`src/rtl/dp_tpp_rotate_ctrl.sv`:
```
// Rotation sequencer for dp_triple_pp_buffer: tracks the AXI, NTT and MADD role
// states, pulses o_rotate when all roles are finished and issues engine starts.
module dp_tpp_rotate_ctrl #(
  parameter int CNT_WIDTH = 16
) (
  input  logic                 clk,
  input  logic                 rst,
  input  logic                 i_axi_done,
  input  logic                 i_ntt_done,
  input  logic                 i_madd_done,
  input  logic                 i_drain,
  output logic                 o_rotate,
  output logic [1:0]           o_mode,
  output logic                 o_axi_ready,
  output logic                 o_ntt_start,
  output logic                 o_madd_start,
  output logic                 o_busy,
  output logic [CNT_WIDTH-1:0] o_batch_cnt,
  output logic                 o_err
);

  typedef enum logic {
    AXI_EMPTY,
    AXI_FULL
  } axi_st_e;

  typedef enum logic [1:0] {
    ROLE_IDLE,
    ROLE_PEND,
    ROLE_BUSY,
    ROLE_DONE
  } role_st_e;

  axi_st_e              axi_st_q, axi_st_d;
  role_st_e             ntt_st_q, ntt_st_d;
  role_st_e             madd_st_q, madd_st_d;
  logic                 rotate_q, rotate_d;
  logic [1:0]           mode_q, mode_d;
  logic                 ntt_start_q, ntt_start_d;
  logic                 madd_start_q, madd_start_d;
  logic [CNT_WIDTH-1:0] batch_cnt_q, batch_cnt_d;
  logic                 err_q, err_d;

  logic axi_ok, ntt_ok, madd_ok, any_valid, rotate_cond;
  logic axi_accept, ntt_accept, madd_accept;

  always_ff @(posedge clk) begin
    if (rst) begin
      axi_st_q     <= AXI_EMPTY;
      ntt_st_q     <= ROLE_IDLE;
      madd_st_q    <= ROLE_IDLE;
      rotate_q     <= 1'b0;
      mode_q       <= 2'd0;
      ntt_start_q  <= 1'b0;
      madd_start_q <= 1'b0;
      batch_cnt_q  <= '0;
      err_q        <= 1'b0;
    end else begin
      axi_st_q     <= axi_st_d;
      ntt_st_q     <= ntt_st_d;
      madd_st_q    <= madd_st_d;
      rotate_q     <= rotate_d;
      mode_q       <= mode_d;
      ntt_start_q  <= ntt_start_d;
      madd_start_q <= madd_start_d;
      batch_cnt_q  <= batch_cnt_d;
      err_q        <= err_d;
    end
  end

  always_comb begin
    axi_st_d     = axi_st_q;
    ntt_st_d     = ntt_st_q;
    madd_st_d    = madd_st_q;
    mode_d       = mode_q;
    ntt_start_d  = 1'b0;
    madd_start_d = 1'b0;
    batch_cnt_d  = batch_cnt_q;

    axi_ok    = (axi_st_q == AXI_FULL) || i_drain;
    ntt_ok    = (ntt_st_q == ROLE_IDLE) || (ntt_st_q == ROLE_DONE);
    madd_ok   = (madd_st_q == ROLE_IDLE) || (madd_st_q == ROLE_DONE);
    any_valid = (axi_st_q == AXI_FULL) || (ntt_st_q != ROLE_IDLE) ||
                (madd_st_q != ROLE_IDLE);
    rotate_cond = axi_ok && ntt_ok && madd_ok && any_valid && !rotate_q;
    rotate_d    = rotate_cond;

    axi_accept  = i_axi_done && (axi_st_q == AXI_EMPTY);
    ntt_accept  = i_ntt_done && (ntt_st_q == ROLE_BUSY);
    madd_accept = i_madd_done && (madd_st_q == ROLE_BUSY);
    err_d = err_q || (i_axi_done && !axi_accept) || (i_ntt_done && !ntt_accept) ||
            (i_madd_done && !madd_accept);

    if (ntt_st_q == ROLE_PEND) begin
      ntt_st_d    = ROLE_BUSY;
      ntt_start_d = 1'b1;
    end
    if (madd_st_q == ROLE_PEND) begin
      madd_st_d    = ROLE_BUSY;
      madd_start_d = 1'b1;
    end
    if (ntt_accept)  ntt_st_d = ROLE_DONE;
    if (axi_accept)  axi_st_d = AXI_FULL;
    if (madd_accept) begin
      madd_st_d   = ROLE_DONE;
      batch_cnt_d = batch_cnt_q + CNT_WIDTH'(1);
    end

    // A fill finishing while a drain rotation fires lands in the RAM becoming NTT-role.
    if (rotate_cond) begin
      ntt_st_d  = ((axi_st_q == AXI_FULL) || axi_accept) ? ROLE_PEND : ROLE_IDLE;
      madd_st_d = (ntt_st_q == ROLE_DONE) ? ROLE_PEND : ROLE_IDLE;
      axi_st_d  = AXI_EMPTY;
      mode_d    = (mode_q == 2'd2) ? 2'd0 : mode_q + 2'd1;
    end
  end

  assign o_rotate     = rotate_q;
  assign o_mode       = mode_q;
  assign o_axi_ready  = !rst && (axi_st_q == AXI_EMPTY) && !rotate_q;
  assign o_ntt_start  = ntt_start_q;
  assign o_madd_start = madd_start_q;
  assign o_busy       = any_valid;
  assign o_batch_cnt  = batch_cnt_q;
  assign o_err        = err_q;

endmodule

```
`config.mk`:
```
export PLATFORM = asap7
export DESIGN_NAME = dp_tpp_rotate_ctrl
export DESIGN_NICKNAME = d
export VERILOG_FILES = /design/src/rtl/dp_tpp_rotate_ctrl.sv
export SDC_FILE = /design/constraint.sdc
export NUM_CORES = 1
export LEC_CHECK = 0
export ABC_CLOCK_PERIOD_IN_PS = 590
export BUFFER_PORTS_ARGS = -buffer_cell BUFx2_ASAP7_75t_R
export CAP_MARGIN = 25
export CELL_PAD_IN_SITES_DETAIL_PLACEMENT = 0
export CELL_PAD_IN_SITES_GLOBAL_PLACEMENT = 1
export CORE_MARGIN = 3
export CORE_UTILIZATION = 40
export CORNER = BC
export DETAILED_ROUTE_END_ITERATION = 8
export PLACE_DENSITY_LB_ADDON = 0.1
export SLEW_MARGIN = 20
export SYNTH_ARGS = -nofsm -noshare
export SYNTH_HDL_FRONTEND = slang
export SYNTH_SLANG_ARGS = --single-unit
```
`constraint.sdc`:
```
# times in ps, capacitances in fF
create_clock -name clk -period 590 [get_ports clk]
set_clock_uncertainty 20 [all_clocks]
set_input_delay 118 -clock clk [delete_from_list [all_inputs] [get_ports clk]]
set_output_delay 118 -clock clk [all_outputs]
set_load 2 [all_outputs]
```
==> results of run 1 <==
-- worst max-delay path, stage by stage --
cell    delay, ps
BUFx2          17
INVx1          57
AND3x1         25
BUFx2          16
-- worst max-delay path by stage --
stage | endpoint | slack (ps) | from
3_5_place_dp | o_axi_ready | 217 | rst
2_1_floorplan | o_axi_ready | 275 | rst
5_1_grt | o_axi_ready | 211 | rst
4_1_cts | o_axi_ready | 217 | rst
3_3_place_gp | o_axi_ready | 217 | rst
6_report | o_axi_ready | 218 | rst
-- flip-flops by register name (all words and copies together), names as in the netlist --
register,cells
ntt_st_q,2
o_mode,2
axi_st_q,1
o_rotate,1
madd_st_q,2
o_err,1
o_madd_start,1
o_batch_cnt,16
o_ntt_start,1
-- layout make-up --
type | instances | area [µm²]
well taps | 48 | 1.40
flip-flops and latches | 27 | 7.87
multi-input cells | 86 | 9.13
fillers | 262 | 21.9
repair buffers | 29 | 2.11
clock buffers | 4 | 0.292
inverters | 32 | 1.41
-- synth_stat cells, types with 2 or more instances --
cell type and count:
INVx1 31, DFFHQNx1 27, AND3x1 14, AND2x2 9, XNOR2x1 7, NAND2x1 6
OA21x2 6, AO21x1 5, OR3x1 5, OR4x1 5, AOI21x1 4, NOR2x1 4
OAI21x1 3, OR4x2 3, OR5x1 3, BUFx2 2, BUFx6f 2, OR2x2 2
OR3x2 2, XNOR2x2 2
-- through the flow --
step / cell area, µm² / cells / hold WS [ps] / worst slack (ps) / power, mW
2_1_floorplan: 18.9 / 150 / 17.6 / 275 / 0.0851
3_3_place_gp: 21.9 / 222 / 18.9 / 217 / 0.0889
3_5_place_dp: 21.9 / 222 / 19.1 / 217 / 0.0890
4_1_cts: 22.2 / 226 / 20.6 / 217 / 0.117
5_1_grt: 22.2 / 226 / 21.8 / 211 / 0.120
6_report: 22.2 / 226 / 20.2 / 218 / 0.116
-- per-layer routing --
metal	track usage [%]	vias to the layer above	wire length, µm
M2	5.85	635	150
M6	0	0	0
M1	-	527	-
M3	4.65	60	155
M5	1.12	0	19
M7	0	-	0
M4	1.99	22	46
-- power breakdown --
part,switching [mW],total [mW],internal (mW)
registers,0.00156,0.0722,0.0707
logic,0.00731,0.0139,0.00659
clock network,0.0206,0.0298,0.00915
total,0.0295,0.116,0.0864
-- cell families after synthesis --
family | count (synthesis) | share of synthesized area [%]
AND/OR/NAND/NOR | 58 | 29.6
buffers and inverters | 37 | 10.2
flip-flops | 27 | 41.6
AO/OA/AOI/OAI | 19 | 10.5
XOR/XNOR | 9 | 8.16
==> Implementation_results.wiki, run 1 <==
{| class="wikitable"
! Metric !! Value
|-
| Run status || finished, final reports clean
|-
| Overall die height || 12.9 µm
|-
| Distinct cell type count of the synthesized netlist || 28
|-
| Number of clock buffers inserted by TritonCTS || 3
|-
| Total global routing overflow || 0
|-
| Chip width || 12.9 µm
|-
| Standard-cell rows || 24
|-
| Syn_area_per_cell || 0.126 µm²
|-
| DRC violation count after routing || 0
|-
| Maximum number of pins on one net before global-route repair || 24
|-
| Area of the die || 166 µm²
|-
| Summed instance area of the synthesized netlist || 18.9 µm²
|-
| Pwr dens || 5220 nW/µm²
|-
| Gate count of the mapped netlist || 150
|-
| Worst voltage drop across the vdd grid || 0.997 mV
|-
| Internal reg-to-reg setup slack || 367 ps
|-
| ANT cells || 0
|-
| # nets final || 185
|-
| Max Clk Rate || 2690 MHz
|-
| Wirelength, routed || 371 µm
|-
| Post-synth net total || 156
|-
| Layout overhead on the synthesized area || 17.3%
|-
| Commonest non-fill, non-tap cell in the layout || BUFx2
|-
| First-pass GRT wire length || 588 µm
|-
| Initial DRC Count || 39
|-
| Dominant cells by area after synthesis || DFFHQNx1, INVx1, AND3x1
|-
| Cells on Worst Hold Path || 1
|-
| Critical Path Sink Type || output pin
|-
| Top-level I/O count || 30
|-
| Via count || 1244
|-
| Maximum clock insertion buffer count || 2
|-
| Tcrit/Tclk final || 63.1%
|-
| Cell at the root of the clock tree || BUFx2
|-
| Unrepaired setup endpoints after global routing || no
|-
| Average via count per standard cell || 5.50
|-
| Final setup violating endpoints || 0
|-
| Max cap viols || 0
|-
| Leakage || 13.6 nW
|-
| Sequential share of the synthesized area || 41.6%
|-
| Minimum clock period after layout || 372 ps
|-
| Sink Count || 27
|-
| Reg2reg start || madd_st_q[0]$_SDFFE_PP0P_
|-
| Clock slew at the register clock pins of the worst setup and hold paths || 33 ps
|-
| Transition time at the pin with the least slew margin || 121 ps
|-
| Drt wl/cell || 1.64 µm
|-
| H-Tree Depth || 1
|-
| ANT nets after route || 0
|-
| Worst slew margin relative to its limit || 62.3%
|-
| Setup TNS || 0 ps
|-
| Worst setup path class || in -> out
|-
| Count of input and output buffers || 29
|-
| Latest clock arrival within the worst-skew pair || 37 ps
|-
| Worst hold path endpoint || o_batch_cnt[7]$_SDFFE_PP0P_
|-
| CTS tree || built
|-
| Biggest area consumer among synthesized cells || DFFHQNx1
|-
| Dominant synthesized flop cell || DFFHQNx1
|-
| Max Fanout on Critical Path || 23
|-
| Syn. warnings || 1
|-
| Overall global routing resource usage || 2.76%
|-
| Startpoint Class || primary input
|-
| Required time reported for the critical path endpoint || 452 ps
|-
| Dpl hpwl || 303 µm
|-
| Final Hold Viols || 0
|-
| Arrival time worst endpoint || 234 ps
|-
| Core area || 44.1 µm²
|-
| Worst Reg2Reg Path Length in Cells || 5
|-
| CTS-repair resized insts || 0
|-
| Fraction of layout cells with a size suffix above 1 || 34.8%
|-
| Portion of synthesized cell area occupied by the leading cell type || 41.6%
|-
| Final Util || 50.4%
|-
| Post-synth ARST share || 0%
|-
| Total of hold buffers inserted after clock tree synthesis || 0
|-
| Routability congestion estimate || 0.505
|-
| Effective utilization at floorplan || 43.0%
|-
| Post CTS Setup Buffer Count || 0
|-
| Start point of the worst min-delay path || o_batch_cnt[7]$_SDFFE_PP0P_
|-
| Number of synthesized register bits || 27
|-
| Iteration count of the initial detailed-routing pass || 3
|-
| Commonest non-fill, non-tap cells in the layout || BUFx2, INVx1, DFFHQNx1, AND3x1, AND2x2
|-
| Type of the tightest min-delay check || reg -> reg
|-
| Vias in the first global route || 1195
|-
| Number of max-slew violations in the final report || 0
|-
| Critical R2R Capture || o_batch_cnt[10]$_SDFFE_PP0P_
|}
No activity file was read; power rests on OpenSTA's default activity.
==> inputs of run 2 (changes only) <==
Settings changed: ABC_AREA from default to 1, ABC_CLOCK_PERIOD_IN_PS 590 to 370.
Clock period 590 ps to 370 ps, I/O delays scaled along.
==> Implementation_results.wiki, run 2 <==
{| class="wikitable"
! Metric !! Value
|-
| Total length of routed M3 wires || 186 µm (+20%)
|-
| Routability congestion estimate || 0.504 (-0.14%)
|-
| Internal power summed over all cells || 154 µW (+78%)
|-
| Pwr dens || 8360 nW/µm² (+60%)
|-
| Post-synth top cells || INVx1, DFFHQNx1, NOR2x1, NAND2x1, AND3x1
|-
| Biggest area consumer among synthesized cells || DFFHQNx1
|-
| Count of input and output buffers || 29 (unchanged)
|-
| Gate count of the mapped netlist || 174 (+16%)
|-
| Worst path max stage delay || 61 ps (+4 ps)
|-
| ANT cells || 0 (unchanged)
|-
| Worst slew margin relative to its limit || 83.4% (+21 points)
|-
| ANT nets after route || 0 (unchanged)
|-
| Highest metal layer with signal wires || M5
|-
| Drt wl/cell || 1.60 µm (-2.5%)
|-
| Cell at the root of the clock tree || BUFx2
|-
| Final setup violating endpoints || 0 (unchanged)
|-
| Most frequent cell after synthesis || INVx1
|-
| Required time reported for the critical path endpoint || 276 ps (-176 ps)
|-
| Setup TNS || 0 ps (unchanged)
|-
| Number of stages on the worst setup path || 3 (-1)
|-
| Sink Count || 27 (unchanged)
|-
| Largest register FFs || 16 (unchanged)
|-
| Summed instance area of the synthesized netlist || 20.8 µm² (+10%)
|-
| WL M2 || 164 µm (+9.3%)
|-
| Max Fanout on Critical Path || 6 (-74%)
|-
| Clock slew at the register clock pins of the worst setup and hold paths || 35 ps (+2 ps)
|-
| Dominant cells by area after synthesis || DFFHQNx1, NOR2x1, NAND2x1
|-
| Commonest non-fill, non-tap cells in the layout || INVx1, BUFx2, DFFHQNx1, NOR2x1, NAND2x1
|-
| Startpoint Class || flop
|-
| Sequential power share || 55.7% (-6.6 points)
|-
| Portion of synthesized cell area occupied by the leading cell type || 37.8% (-3.8 points)
|-
| Latest clock arrival within the worst-skew pair || 38 ps (about the same)
|-
| First-pass GRT wire length || 648 µm (+10%)
|-
| Maximum number of pins on one net before global-route repair || 17 (-29%)
|-
| DRC violation count after routing || 0 (unchanged)
|-
| Switching share of power || 25.6% (+0.17 points)
|-
| Type of the tightest min-delay check || reg -> reg
|-
| Maximum clock insertion buffer count || 2 (unchanged)
|-
| Critical Path Sink Type || output pin
|-
| H-Tree Depth || 1 (unchanged)
|-
| Total length of routed M4 wires || 41 µm (-11%)
|-
| Worst voltage drop across the vdd grid || 1.76 mV (+76%)
|-
| Pre-CTS WS || 127 ps (-89.4 ps)
|-
| Worst setup path class || reg -> out
|-
| Hold WS || 21.7 ps (+1.57 ps)
|-
| Post-synth ARST share || 0% (unchanged)
|-
| Final Hold Viols || 0 (unchanged)
|-
| CTS-repair resized insts || 0 (unchanged)
|-
| Via count || 1361 (+9.4%)
|-
| Post-route non-filler standard cell count || 255 (+13%)
|-
| Effective utilization at floorplan || 43.0% (+0.052 points)
|-
| CP delay by family, top || flip-flops
|-
| Layout overhead on the synthesized area || 18.6%
|-
| Number of max-slew violations in the final report || 0 (unchanged)
|-
| Cells on Worst Hold Path || 1 (unchanged)
|-
| Initial DRC Count || 10 (-74%)
|-
| Minimum clock period after layout || 244 ps
|-
| Run status || finished, final reports clean
|-
| Syn_area_per_cell || 0.120 µm² (-5.1%)
|-
| Dominant synthesized flop cell || DFFHQNx1
|-
| # nets final || 212 (+15%)
|-
| Share of total power in combinational logic || 13.1% (+1.1 points)
|-
| Total of hold buffers inserted after clock tree synthesis || 0 (unchanged)
|-
| Wirelength, routed || 408 µm (+10%)
|-
| Total buffers and inverters traversed by the critical path || 1 (-2)
|-
| Tcrit/Tclk final || 65.8%
|-
| Fraction of layout cells with a size suffix above 1 || 26.8% (-8.0 points)
|-
| Transition time at the pin with the least slew margin || 53.1 ps (-67.6 ps)
|-
| Unrepaired setup endpoints after global routing || no
|-
| Max cap viols || 0 (unchanged)
|-
| Post CTS Setup Buffer Count || 0 (unchanged)
|-
| Final Util || 51.0% (+0.61 points)
|-
| Ordered cell list for the critical path || AND3x1 > NAND2x1 > BUFx2
|-
| Iteration count of the initial detailed-routing pass || 2 (-1)
|-
| P_sw || 52.9 µW (+79%)
|-
| Sequential share of the synthesized area || 37.8% (-3.8 points)
|-
| Distinct cell type count of the synthesized netlist || 25 (-11%)
|-
| Least setup slack across all paths after layout || 126 ps (-91.3 ps)
|-
| Arrival time worst endpoint || 150 ps (-85 ps)
|-
| Core area || 48.5 µm² (+10%)
|-
| Overall global routing resource usage || 2.86% (+0.093 points)
|-
| Max stage delay cell, worst path || DFFHQNx1
|-
| Post-layout instance area || 24.7 µm² (+11%)
|-
| Syn. warnings || 1 (unchanged)
|-
| Overall die height || 13.2 µm (+2.6%)
|-
| Standard-cell rows || 25 (+4.2%)
|-
| CTS tree || built
|-
| Post-synth net total || 180 (+15%)
|-
| Area of the die || 175 µm² (+5.3%)
|-
| Internal reg-to-reg setup slack || 165 ps (-202 ps)
|-
| Power, Total || 207 µW (+78%)
|-
| Leakage || 14.0 nW (+2.9%)
|-
| Top-level I/O count || 30 (unchanged)
|-
| Vias in the first global route || 1337 (+12%)
|-
| Dpl hpwl || 340 µm (+12%)
|-
| Instance area after placement || 24.3 µm² (+11%)
|-
| Total global routing overflow || 0 (unchanged)
|-
| Max Clk Rate || 4100 MHz
|-
| Clk network pwr share || 31.2% (+5.5 points)
|-
| Average via count per standard cell || 5.34 (-3.0%)
|-
| Number of clock buffers inserted by TritonCTS || 3 (unchanged)
|-
| Number of cells in the design after placement || 251 (+13%)
|-
| Worst Reg2Reg Path Length in Cells || 7 (+2)
|-
| Number of synthesized register bits || 27 (unchanged)
|-
| Commonest non-fill, non-tap cell in the layout || INVx1
|-
| Chip width || 13.2 µm (+2.6%)
|}
run 2: changes by cell type after synthesis, moves of 5 or more:
cell / change
NAND2x1: +14
OR4x1: -5
OAI21x1: +5
XNOR2x1: -7
AOI21x1: +5
NOR2x1: +20
INVx1: +6
OR3x1: -5
run 2: worst reg2reg max path, stage by stage, from the launching register on:
cell and delay (ps):
DFFHQNx1 61, INVx4 10, NAND3x2 21, NOR2x2 23, NAND2x2 17, NOR2x2 17, AO21x1 22, NOR2x1 8
run 2: cells by family after synthesis:
kind of cell / Yosys count / share of synthesized area, %
simple gates: 75 / 35.8
buf+inv: 42 / 9.58
compound gates: 30 / 16.9
flops: 27 / 37.8
run 2: layout make-up:
class | count | area [µm²]
Clock buffer | 4 | 0.452
Fill cell | 264 | 23.8
Inverter | 39 | 1.76
Multi-Input combinational cell | 105 | 11.0
Sequential cell | 27 | 7.87
Tap cell | 50 | 1.46
Timing Repair Buffer | 30 | 2.20
run 2: power groups by stage:
stage	sequential [mW]	clock [mW]	combinational, mW
after CTS	0.115	0.0653	0.0276
after global routing	0.115	0.0692	0.0286
after detailed placement	0.119	0	0.0276
after global placement	0.119	0	0.0273
after floorplan	0.119	0	0.0217
final	0.115	0.0645	0.0271
run 2: path summary, 6_finish.rpt:
path                                    start                            to
setup reg to reg    madd_st_q[1]$_SDFFE_PP0P_  o_batch_cnt[11]$_SDFFE_PP0P_
hold reg to reg   o_batch_cnt[5]$_SDFFE_PP0P_   o_batch_cnt[5]$_SDFFE_PP0P_
hold / removal    o_batch_cnt[5]$_SDFFE_PP0P_   o_batch_cnt[5]$_SDFFE_PP0P_
setup / recovery    madd_st_q[1]$_SDFFE_PP0P_                        o_busy
run 2: layer usage:
layer  up-vias  GRT usage (%)
M4          18           1.95
M3          40           5.30
M1         595              -
M2         708           5.86
M7           -              0
M6           0              0
M5           0          0.864
==> inputs of run 3 (changes only) <==
Settings changed: ABC_AREA 1 to 0, ABC_CLOCK_PERIOD_IN_PS 370 to 204, CORE_UTILIZATION 40 to 38.
Clock period 370 ps to 204 ps, I/O delays scaled along.
==> Implementation_results.wiki, run 3 (synthesis results as in run 1) <==
{| class="wikitable"
! Metric !! Value
|-
| Commonest non-fill, non-tap cell in the layout || BUFx2
|-
| Fraction of layout cells with a size suffix above 1 || 44.4% (+18 points)
|-
| Cells on Worst Hold Path || 3 (+2)
|-
| Dpl hpwl || 326 µm (-4.3%)
|-
| Commonest non-fill, non-tap cells in the layout || BUFx2, INVx1, DFFHQNx1, BUFx3, AND3x1
|-
| Required time reported for the critical path endpoint || 143 ps (-133 ps)
|-
| Worst hold path endpoint || madd_st_q[0]$_SDFFE_PP0P_
|-
| Routability congestion estimate || 0.499 (-1.1%)
|-
| Unrepaired setup endpoints after global routing || yes
|-
| Worst setup path class || reg -> out
|-
| Internal power summed over all cells || 285 µW (+85%)
|-
| ANT cells || 0 (unchanged)
|-
| Reg2reg start || madd_st_q[1]$_SDFFE_PP0P_
|-
| Drt wl/cell || 1.62 µm (+1.5%)
|-
| Maximum number of pins on one net before global-route repair || 23 (+6)
|-
| Final setup violating endpoints || 1 (+1)
|-
| Fillers || 283 (+7.2%)
|-
| H-Tree Depth || 1 (unchanged)
|-
| Cell at the root of the clock tree || BUFx2
|-
| Worst slew margin relative to its limit || 84.7% (+1.4 points)
|-
| Critical Path Sink Type || output pin
|-
| Violations in the final reports || setup timing
|-
| Clock slew at the register clock pins of the worst setup and hold paths || 35 ps (about the same)
|-
| Total global routing overflow || 0 (unchanged)
|-
| Overall global routing resource usage || 2.94% (+0.084 points)
|-
| Pre-CTS WS || -4.84 ps (-132 ps)
|-
| Initial DRC Count || 43 (+33)
|-
| Hold WS || 3.13 ps (-18.6 ps)
|-
| Max Fanout on Critical Path || 5 (-1)
|-
| Standard-cell rows || 25 (unchanged)
|-
| Critical R2R Capture || o_batch_cnt[3]$_SDFFE_PP0P_
|-
| Final Util || 53.0% (+2.0 points)
|-
| Top-level I/O count || 30 (unchanged)
|-
| Transition time at the pin with the least slew margin || 48.8 ps (-4.34 ps)
|-
| Wirelength, routed || 414 µm (+1.5%)
|-
| Area of the die || 171 µm² (-2.4%)
|-
| Count of input and output buffers || 29 (unchanged)
|-
| Chip width || 13.1 µm (-1.2%)
|-
| Sequential power share || 55.5% (-0.2 points)
|-
| Run status || complete, but fails checks
|-
| Clk network pwr share || 31.0% (-0.2 points)
|-
| Minimum clock period after layout || 207 ps
|-
| Maximum clock insertion buffer count || 2 (unchanged)
|-
| Arrival time worst endpoint || 146 ps (-3 ps)
|-
| Layout overhead on the synthesized area || 32.7%
|-
| Via count || 1374 (+0.96%)
|-
| CTS tree || built
|-
| Latest clock arrival within the worst-skew pair || 38 ps (about the same)
|-
| Largest register FFs || 16 (unchanged)
|-
| Least setup slack across all paths after layout || -3.02 ps (-129 ps)
|-
| Core area || 47.4 µm² (-2.3%)
|-
| First-pass GRT wire length || 637 µm (-1.7%)
|-
| Vias in the first global route || 1291 (-3.4%)
|-
| DRC violation count after routing || 0 (unchanged)
|-
| Pwr dens || 14900 nW/µm² (+79%)
|-
| Worst Reg2Reg Path Length in Cells || 6 (-1)
|-
| Max Clk Rate || 4830 MHz
|-
| Effective utilization at floorplan || 40.0% (-3.0 points)
|-
| # nets final || 212 (unchanged)
|-
| Average via count per standard cell || 5.39 (+0.96%)
|-
| Switching share of power || 24.1% (-1.5 points)
|-
| Worst voltage drop across the vdd grid || 3.61 mV (+110%)
|-
| Share of total power in combinational logic || 13.5% (+0.4 points)
|-
| Leakage || 18.2 nW (+30%)
|-
| Number of max-slew violations in the final report || 0 (unchanged)
|-
| P_sw || 90.5 µW (+71%)
|-
| ANT nets after route || 0 (unchanged)
|-
| Final Hold Viols || 0 (unchanged)
|-
| Max cap viols || 0 (unchanged)
|-
| Internal reg-to-reg setup slack || 3 ps (-162 ps)
|-
| Tcrit/Tclk final || 101%
|-
| Type of the tightest min-delay check || in -> reg
|-
| Sink Count || 27 (unchanged)
|-
| Iteration count of the initial detailed-routing pass || 4 (+2)
|-
| Overall die height || 13.1 µm (-1.2%)
|-
| Number of clock buffers inserted by TritonCTS || 3 (unchanged)
|-
| Startpoint Class || flop
|-
| Start point of the worst min-delay path || rst
|}
-- run 3: changes by cell type in the layout (fill, tap and decap cells not counted), sizes merged, moves of 3 or more --
cell,change
AND2,+4
AOI21,-5
BUF,+25
INV,-7
NAND2,-16
NAND3,-4
NOR2,-21
OAI21,-5
OR3,+8
OR4,+9
OR5,+3
XNOR2,+9
-- run 3: how the worst max path moves through the flow --
stage,slack (ps),to,startpoint,cells after the start
after floorplan,0.02,o_batch_cnt[12]$_SDFFE_PP0P_,o_batch_cnt[4]$_SDFFE_PP0P_,5
after CTS,-10,o_busy,ntt_st_q[0]$_SDFFE_PP0P_,4
final,-3,o_busy,madd_st_q[0]$_SDFFE_PP0P_,4
after global routing,-10,o_busy,madd_st_q[0]$_SDFFE_PP0P_,4
after detailed placement,-5,o_batch_cnt[10]$_SDFFE_PP0P_,i_madd_done,6
after global placement,-3,o_batch_cnt[10]$_SDFFE_PP0P_,i_madd_done,6
-- run 3: worst max-delay path, stage by stage, from the launching register on --
cell	delay, ps
DFFHQNx1	49
BUFx6f	17
AND4x1	21
INVx1	6
BUFx3	14
-- run 3: power by group through the flow --
stage	Sequential, mW	Combinational (mW)	Clock, mW
after floorplan	0.216	0.0301	0
after global placement	0.217	0.0433	0
after detailed placement	0.217	0.0436	0
after CTS	0.209	0.0474	0.119
after global routing	0.209	0.0533	0.126
final	0.208	0.0506	0.116
-- run 3: timing repair --
item,CTS,global route
cloned,0,1
pin swaps,4,4
hold buffers,2,0
gates resized for setup,3,3
setup buffers,3,5
endpoints found under the setup margin,1,9
endpoints found under the hold margin,3,0
-- run 3: cell type report --
cell class              count  area (µm²)  area share, %
clock buffers               4       0.452           1.80
repair buffers             55        4.61           18.3
inverters                  32        1.41           5.63
flip-flops and latches     27        7.89           31.4
well taps                  50        1.46           5.80
multi-input cells          87        9.32           37.1
-- run 3: metrics by stage --
stage / instance area [µm²] / power, mW / cells / TNS [ps]
after detailed placement: 23.4 / 0.260 / 240 / -22.9
final: 25.1 / 0.375 / 255 / -3.02
after global routing: 25.1 / 0.388 / 255 / -17.8
after CTS: 24.4 / 0.375 / 249 / -9.50
after floorplan: 18.9 / 0.246 / 150 / 0
after global placement: 23.4 / 0.260 / 240 / -14.9
-- run 3: routing by layer --
layer | part of all wire (%) | track usage, % | routed length, µm
M2 | 40 | 6.15 | 166
M7 | 0 | 0 | 0
M6 | 0 | 0 | 0
M5 | 5.1 | 1.08 | 21
M3 | 43 | 5.37 | 180
M4 | 11 | 1.78 | 46
